## src/rtl/llrf_afe_package.sv

```systemverilog
// rtl/llrf_afe_package.sv - shared LLRF AFE types, step indices and helpers
package llrf_afe_package;

  localparam int unsigned INIT_STEPS_MAX = 16;

  localparam logic [3:0] STEP_JC       = 4'd0;
  localparam logic [3:0] STEP_DDS_SYNC = 4'd1;
  localparam logic [3:0] STEP_B2F      = 4'd2;
  localparam logic [3:0] STEP_PHADJ    = 4'd3;

  typedef enum logic [3:0] {
    IDLE,
    CHECK,
    GUARD,
    START,
    WAIT,
    SETTLE,
    NEXT,
    DONE,
    FAIL
  } init_state_t;

  // Counter increment that sticks at all-ones instead of wrapping.
  function automatic logic [31:0] sat_inc32(input logic [31:0] v);
    return (v == 32'hFFFF_FFFF) ? v : v + 32'd1;
  endfunction

endpackage

```

## src/rtl/sync_2ff.sv

```systemverilog
// rtl/sync_2ff.sv - parameterised-width two-flop synchroniser
module sync_2ff #(
  parameter int unsigned WIDTH = 1
) (
  input  logic             clk_i,
  input  logic             rst_i,
  input  logic [WIDTH-1:0] d_i,
  output logic [WIDTH-1:0] q_o
);

  logic [WIDTH-1:0] meta_q;
  logic [WIDTH-1:0] sync_q;

  always_ff @(posedge clk_i or posedge rst_i) begin
    if (rst_i) begin
      meta_q <= '0;
      sync_q <= '0;
    end else begin
      meta_q <= d_i;
      sync_q <= meta_q;
    end
  end

  assign q_o = sync_q;

endmodule

```

## src/rtl/llrf_init_seq.sv

```systemverilog
// rtl/llrf_init_seq.sv - power-up / re-init sequencer for the LLRF AFE stage controllers
module llrf_init_seq
  import llrf_afe_package::*;
#(
  parameter int unsigned N_STEPS     = 8,
  parameter logic [31:0] TIMEOUT_CYC = 32'd100_000_000,
  parameter logic [15:0] SETTLE_CYC  = 16'd1000
) (
  input  logic               sys_clk,
  input  logic               init_reset,
  input  logic               restart,
  input  logic [N_STEPS-1:0] step_en,
  input  logic [N_STEPS-1:0] step_active,
  input  logic [N_STEPS-1:0] step_ready,
  output logic [N_STEPS-1:0] step_start,
  output logic [3:0]         cur_step,
  output logic               busy,
  output logic               done,
  output logic               error,
  output logic [3:0]         err_step
);

  init_state_t        state_q, state_d;
  logic [3:0]         cur_q, cur_d;
  logic [3:0]         err_step_q, err_step_d;
  logic [31:0]        tmo_q, tmo_d;
  logic [15:0]        stl_q, stl_d;
  logic [N_STEPS-1:0] start_q, start_d;
  logic               auto_q;

  logic [N_STEPS-1:0]        active_s, ready_s;
  logic [INIT_STEPS_MAX-1:0] en_w, active_w, ready_w;
  logic                      tmo_hit;
  logic                      settle_end;

  sync_2ff #(.WIDTH(N_STEPS)) u_sync_active (
    .clk_i (sys_clk),
    .rst_i (init_reset),
    .d_i   (step_active),
    .q_o   (active_s)
  );

  sync_2ff #(.WIDTH(N_STEPS)) u_sync_ready (
    .clk_i (sys_clk),
    .rst_i (init_reset),
    .d_i   (step_ready),
    .q_o   (ready_s)
  );

  // Widen to the full 16-step space so cur_q can index directly.
  assign en_w     = INIT_STEPS_MAX'(step_en);
  assign active_w = INIT_STEPS_MAX'(active_s);
  assign ready_w  = INIT_STEPS_MAX'(ready_s);

  assign tmo_hit    = (tmo_q >= (TIMEOUT_CYC - 32'd1));
  assign settle_end = (stl_q >= (SETTLE_CYC - 16'd1));

  always_comb begin
    state_d    = state_q;
    cur_d      = cur_q;
    err_step_d = err_step_q;
    tmo_d      = tmo_q;
    stl_d      = stl_q;

    case (state_q)
      IDLE: begin
        if (auto_q || restart) begin
          state_d    = CHECK;
          cur_d      = STEP_JC;
          err_step_d = '0;
        end
      end

      CHECK: begin
        if (!en_w[cur_q]) begin
          state_d = NEXT;
        end else begin
          state_d = GUARD;
          tmo_d   = '0;
        end
      end

      // A stage still busy from a previous run must drop active before it is started again.
      GUARD: begin
        tmo_d = sat_inc32(tmo_q);
        if (!active_w[cur_q]) begin
          state_d = START;
        end else if (tmo_hit) begin
          state_d    = FAIL;
          err_step_d = cur_q;
        end
      end

      START: begin
        state_d = WAIT;
      end

      // Ready is checked before the timeout so a same-cycle ready still passes.
      WAIT: begin
        tmo_d = sat_inc32(tmo_q);
        if (ready_w[cur_q]) begin
          stl_d   = '0;
          state_d = (SETTLE_CYC == 16'd0) ? NEXT : SETTLE;
        end else if (tmo_hit) begin
          state_d    = FAIL;
          err_step_d = cur_q;
        end
      end

      SETTLE: begin
        if (settle_end) begin
          state_d = NEXT;
        end else begin
          stl_d = stl_q + 16'd1;
        end
      end

      NEXT: begin
        if (cur_q == 4'(N_STEPS - 1)) begin
          state_d = DONE;
        end else begin
          cur_d   = cur_q + 4'd1;
          state_d = CHECK;
        end
      end

      DONE, FAIL: begin
        if (restart) begin
          state_d    = CHECK;
          cur_d      = STEP_JC;
          err_step_d = '0;
        end
      end

      default: begin
        state_d = IDLE;
      end
    endcase

    for (int i = 0; i < int'(N_STEPS); i++) begin
      start_d[i] = (state_d == START) && (cur_q == 4'(i));
    end
  end

  always_ff @(posedge sys_clk or posedge init_reset) begin
    if (init_reset) begin
      state_q    <= IDLE;
      cur_q      <= STEP_JC;
      err_step_q <= '0;
      tmo_q      <= '0;
      stl_q      <= '0;
      start_q    <= '0;
      auto_q     <= 1'b1;
    end else begin
      state_q    <= state_d;
      cur_q      <= cur_d;
      err_step_q <= err_step_d;
      tmo_q      <= tmo_d;
      stl_q      <= stl_d;
      start_q    <= start_d;
      auto_q     <= 1'b0;
    end
  end

  assign step_start = start_q;
  assign cur_step   = cur_q;
  assign err_step   = err_step_q;
  assign busy       = (state_q != IDLE) && (state_q != DONE) && (state_q != FAIL);
  assign done       = (state_q == DONE);
  assign error      = (state_q == FAIL);

endmodule

```

## config.mk

```make
export PLATFORM = ihp-sg13g2
export DESIGN_NAME = llrf_init_seq
export DESIGN_NICKNAME = d
export VERILOG_FILES = /design/src/rtl/llrf_afe_package.sv /design/src/rtl/sync_2ff.sv /design/src/rtl/llrf_init_seq.sv
export SDC_FILE = /design/constraint.sdc
export NUM_CORES = 1
export LEC_CHECK = 0
export ABC_AREA = 1
export BUFFER_PORTS_ARGS = -buffer_cell sg13g2_buf_2
export CORE_MARGIN = 18
export CORE_UTILIZATION = 55
export DETAILED_ROUTE_END_ITERATION = 16
export PLACE_DENSITY = 0.85
export SETUP_SLACK_MARGIN = 0.2
export SYNTH_ARGS = -nofsm -noshare
export SYNTH_HDL_FRONTEND = slang
export SYNTH_SLANG_ARGS = --single-unit
```

## constraint.sdc

```tcl
create_clock -name sys_clk -period 5.9 [get_ports sys_clk]
set_input_delay 1.475 -clock sys_clk [delete_from_list [all_inputs] [get_ports sys_clk]]
set_output_delay 1.475 -clock sys_clk [all_outputs]
set_load 0.1 [all_outputs]
```

==> impl_metrics.toml, run 1 <==
[outcome]
status = "finished, violations left"
violations = "fanout limit"

[clock_network]
cts_tree = "built"
cts_setup_buffers = 0
cts_resized = 0
cts.clk_slew.worst_paths_ps = 40
h-tree-depth = 4
hold_buffers = 0
cts_made_buffers = 17
clk_path_buf_depth = 2
clock-root-buffer = "buf_4"
clock_latency_ps = 340
clock_sinks = 101

[sta]
worst_pin_slew_ps = 387
hold_slack_ps = 193
slew_headroom_pct = 84.6
layout_min_cycle_time_ps = 2750
finalHoldViolations = 0
drv_fanout = 1
fmaxAchievable_mhz = 364
grt_setup_unrepaired = "false"
worst_slack_ps = 3150
period_share_pct = 46.6
drv_slew = 0
skew_ps = 5.99
finalSetupViolCount = 0
fin_setup_tns_ps = 0

[floorplanning]
start_util_pct = 56.7
io_pins = 46
nWellTaps = 0
core_area_um2 = 15000
rows = 32
die_y_um = 160
dieArea_um2 = 25700
fp.dieW_um = 160

[route]
antenna_left = 0
vias = 3640
vias_per_cell = 6.00
wl_per_cell_um = 22.0
drc = 0
drtIter0Drc = 160
drt_pass1_iterations = 4
wirelength_mm = 13.3

[cells_and_area]
layout_common_cells = "105 x nand2_1, 101 x dfrbpq_1, 95 x inv_1"
fin_util_pct = 62.1
n_antenna_cell = 0
num-fill-cells = 739
final_common_cell = "nand2_1"
fin_area_um2 = 9300
area_delta_synth_final_pct = 9.37
fin_nets = 625
final_layout_size_suffix_gt1_share_pct = 13.2
stdcell_count = 607

[yosys]
syn_area_um2 = 8500
ys_types = 29
yosys_warnings = 1
avgSynthCellArea_um2 = 16.3
synth_area_leaders = "dfrbpq_1 58%, nand2_1 9.0%, inv_1 5.4%, nand3_1 4.5%, nor2_1 3.2%"
ys_seq_elements = 101
synth_area_leader_cell = "dfrbpq_1"
synth_nets = 549
syn_inst = 522
yosys.area.top_type_share_pct = 58.2
yosysSeqAreaShare_pct = 58.2

[placed_design]
pre_cts_slack_ps = 2960
placed_area_um2 = 8840
place.gp.congestion = 0.505
placed_cells = 579
hpwl_mm = 10.1
io_buffers = 45

[global_route]
grt_first_pass_wirelength_mm = 22.3
grt_max_degree = 17
grt_antenna_before_repair = 0
grt_use_total_pct = 7.30
overflow = 0
grt_pass1_vias = 3706

[pwr]
vdd_ir_drop_max_uv = 5340
p_per_area_nw_per_um2 = 198
power_mw = 1.84
p_leak_nw = 409

[worst_setup_path]
worstPathMaxFanout = 4
critical_path_class = "register to output pin"
cp.required_ps = 4430
crit_arrival_ps = 1270
end_kind = "output pin"
start_kind = "register"

[job]
drv_cap = 0

[hold_path]
holdCritPathClass = "register to register"
-- report_power, final --
part	switching [mW]	internal (mW)	total [mW]
registers	0.0356	1.01	1.05
clock network	0.168	0.210	0.379
logic	0.303	0.112	0.415
total	0.507	1.33	1.84
-- final cells by class --
cell class | instances | area (um2) | area share (%)
sequential | 101 | 4950 | 53.2
multi-input combinational | 322 | 2830 | 30.5
timing repair buffer | 70 | 590 | 6.34
inverter | 85 | 464 | 5.00
clock buffer | 17 | 392 | 4.22
clock inverter | 11 | 59.9 | 0.644
tie | 1 | 7.26 | 0.0781
-- critical path, stage by stage (launching register included) --
cell	delay, ps
dfrbpq_1	200
inv_1	50
nor2_1	40
inv_1	80
nor2_1	80
nor2_1	120
nand2_1	90
inv_1	50
buf_2	220
-- Yosys cell counts, drive strengths merged --
master	n
or3	1
nor3	28
buf	13
a21oi	20
nand4	13
o21ai	21
a22oi	20
nand3	42
dfrbpq	101
xnor2	3
nand3b	1
nor2	38
xor2	1
or2	1
and2	4
nand2b	7
tiehi	1
nand2	112
nor4	3
nor2b	7
inv	85
-- sequential cells by signal, summed over array words and instances, names as in the netlist --
name,count
u_sync_active.meta_q,8
state_q,4
err_step,4
u_sync_ready.q_o,8
u_sync_ready.meta_q,8
stl_q,16
u_sync_active.q_o,8
cur_step,4
auto_q,1
tmo_q,32
step_start,8
-- layer usage --
metal / share of wire (%) / wire length [um] / GRT usage [%]
Metal4: 2.4 / 320 / 0
Metal2: 59 / 7830 / 19.9
Metal3: 39 / 5190 / 10.5
Metal5: 0 / 0 / 0
-- cells by family after synthesis --
group / synth area share (%)
and+or+nand+nor: 25.7
AOI/OAI and AO/OA: 6.93
buffers and inverters: 8.35
xor gates and xnor gates: 0.683
other: 0.0854
DFF: 58.2
-- final timing paths --
kind / end / slack, ps / from / depth (start not counted)
setup / recovery: busy / 3150 / state_q[2]$_DFF_PP0_ / 8
hold / removal: u_sync_active.q_o[6]$_DFF_PP0_ / 190 / u_sync_active.meta_q[6]$_DFF_PP0_ / 0
hold reg to reg: u_sync_active.q_o[6]$_DFF_PP0_ / 190 / u_sync_active.meta_q[6]$_DFF_PP0_ / 0
setup reg to reg: tmo_q[10]$_DFFE_PP0P_ / 3200 / tmo_q[0]$_DFFE_PP0P_ / 15
max in group asynchronous: stl_q[2]$_DFFE_PP0P_ / 3380 / init_reset / 7
min in group asynchronous: tmo_q[21]$_DFFE_PP0P_ / 1420 / init_reset / 2
No activity file was read; power rests on OpenSTA's default activity.
==> run 2, diff against run 1 <==
Settings changed: ABC_AREA 1 to 0.
Clock period 5.9 ns to 2.86 ns, I/O delays scaled along.
==> run 2 against run 1 <==
Effect of this change:
- the run still ends with fanout limit unresolved
- clock skew hardly changed
- critical path depth down 4
- clock-buffer cell count unchanged
- sequential share of layout area down 2.5 points
- final cell count is 3.8% lower
- die area up 4.8%
- sequential cell count stayed put
- worst hold slack barely moved
- synthesized cell count shrank 1.1%
- register-to-register slack worse by 2200 ps
- largest power group unchanged
==> impl_metrics.toml, run 2 <==
[outcome]
status = "finished, violations left"
violations = "fanout limit"

[cells_and_area]
area_delta_synth_final_pct = 8.05
fin_nets = 602
fin_util_pct = 61.2
largest-register = "tmo_q"
top_regs = "tmo_q x32, stl_q x16"
layout_common_cells = "101 x dfrbpq_1, 62 x o21ai_1, 50 x nand2_1"
final_layout_size_suffix_gt1_share_pct = 12.3
fin_area_um2 = 9750
largest_reg_flops = 32
n_antenna_cell = 0
final_common_cell = "dfrbpq_1"

[sta]
slew_headroom_pct = 84.4
layout_min_cycle_time_ps = 2050
finalSetupViolCount = 0
period_share_pct = 71.8
worst_slack_ps = 807
skew_ps = 6.16
fmaxAchievable_mhz = 487
grt_setup_unrepaired = "false"
finalHoldViolations = 0
fin_setup_tns_ps = 0
worst_pin_slew_ps = 391
drv_fanout = 1
drv_slew = 0

[floorplanning]
start_util_pct = 56.6
nWellTaps = 0
fp.dieW_um = 164
io_pins = 46
core_area_um2 = 15900
dieArea_um2 = 26900
rows = 33
die_y_um = 164

[clock_network]
clock-root-buffer = "buf_4"
clock_sinks = 101
h-tree-depth = 4
cts_setup_buffers = 0
hold_buffers = 0
clock_latency_ps = 340
cts.clk_slew.worst_paths_ps = 40
cts_resized = 0
clk_path_buf_depth = 2
cts_made_buffers = 17
cts_tree = "built"

[route]
drtIter0Drc = 330
drc = 0
vias_per_cell = 6.75
antenna_left = 0
drt_pass1_iterations = 4
vias = 3944
wirelength_mm = 14.6
wl_per_cell_um = 25.0

[pwr]
power_mw = 4.25
vdd_ir_drop_max_uv = 5060
p_leak_nw = 444
p_per_area_nw_per_um2 = 436

[yosys]
synth_xor_area_share_pct = 0.644
synth_compound_area_share_pct = 12.0
syn_area_um2 = 9020
synth_area_leaders = "dfrbpq_1 55%, o21ai_1 6.2%, nand2_1 4.0%, nor2_1 3.4%, a21oi_1 2.8%"
ys_types = 35
syn_inst = 516
yosysMostFrequentCell = "dfrbpq_1"
avgSynthCellArea_um2 = 17.5
synth_flop_cell = "dfrbpq_1"
synth_comb_area_leader = "simple AND/OR/NAND/NOR gates"
synth_area_leader_cell = "dfrbpq_1"
yosysSeqAreaShare_pct = 54.8
netlist_top_cells_count = "101 x dfrbpq_1, 62 x o21ai_1, 50 x nand2_1"
yosys.area.top_type_share_pct = 54.8
synthSimpleGateAreaFrac_pct = 22.9
synth_nets = 543
ys_seq_elements = 101
synthMuxAreaShare_pct = 4.08
yosys_warnings = 1

[worst_setup_path]
endpoint = "busy"
worstPathMaxFanout = 7
r2r-start = "tmo_q[8]$_DFFE_PP0P_"
ff2ff_path_depth = 7
end_kind = "output pin"
critical_path_class = "register to output pin"
startpoint = "state_q[2]$_DFF_PP0_"
r2r_setup_slack_ps = 1000
crit_arrival_ps = 1340
start_kind = "register"
r2r_end = "tmo_q[21]$_DFFE_PP0P_"
cp.required_ps = 2140

[job]
drv_cap = 0

[global_route]
grt_use_total_pct = 7.75
grt_max_degree = 17
grtUsagemetal3_pct = 10.7
use_metal2_pct = 21.5
grt_first_pass_wirelength_mm = 24.2
grt_use_metal4_pct = 0.137
grt_antenna_before_repair = 0
grt_busiest_layer = "Metal2"
overflow = 0
grt_pass1_vias = 3878

[placed_design]
io_buffers = 45
place.gp.congestion = 0.523
hpwl_mm = 10.9
placed_area_um2 = 9300
pre_cts_slack_ps = 838

[hold_path]
holdCritPathClass = "register to register"
[run 2: how the worst min path moves through the flow]
| stage | slack [ps] | cells past startpoint | from | to |
|---|---|---|---|---|
| after floorplan | 180 | 0 | u_sync_active.meta_q[0]$_DFF_PP0_ | u_sync_active.q_o[0]$_DFF_PP0_ |
| after global placement | 180 | 0 | u_sync_ready.meta_q[4]$_DFF_PP0_ | u_sync_ready.q_o[4]$_DFF_PP0_ |
| after detailed placement | 180 | 0 | u_sync_active.meta_q[1]$_DFF_PP0_ | u_sync_active.q_o[1]$_DFF_PP0_ |
| after CTS | 190 | 0 | u_sync_active.meta_q[2]$_DFF_PP0_ | u_sync_active.q_o[2]$_DFF_PP0_ |
| after global routing | 200 | 0 | u_sync_active.meta_q[2]$_DFF_PP0_ | u_sync_active.q_o[2]$_DFF_PP0_ |
| final | 190 | 0 | u_sync_active.meta_q[2]$_DFF_PP0_ | u_sync_active.q_o[2]$_DFF_PP0_ |
[run 2: area by class of cell]
cell class / instances / area (um2)
inverter: 15 / 83.5
fill: 782 / 6180
clock buffer: 17 / 392
sequential: 101 / 4950
tie: 1 / 7.26
timing repair buffer: 82 / 680
clock inverter: 11 / 59.9
multi-input combinational: 357 / 3580
[run 2: cells by family (layout without fill, tap and decap cells)]
kind of cell,after synthesis,count (layout)
compound gates,111,111
xor+xnor,4,4
buf+inv,57,125
flops,101,101
mux,17,17
other cells,1,1
simple gates,225,225
[run 2: layer usage]
metal,up-vias,routed length (um)
Metal1,2010,-
Metal2,1785,8210
Metal3,149,5760
Metal4,0,653
Metal5,-,0
[run 2: per-stage QoR]
stage / hold slack, ps / instances
floorplan: 184 / 516
global placement: 184 / 556
detailed placement: 184 / 556
CTS: 193 / 584
global route: 197 / 584
finish: 194 / 584
[run 2: power by group]
group          internal, mW  switching (mW)
sequential             2.23           0.177
clock                 0.434           0.343
combinational         0.361           0.709
[run 2: critical path: stages, from the launching register on]
cell      delay [ps]
dfrbpq_1         260
nor2b_1          240
and3_1           210
nor2_1            60
buf_2            220
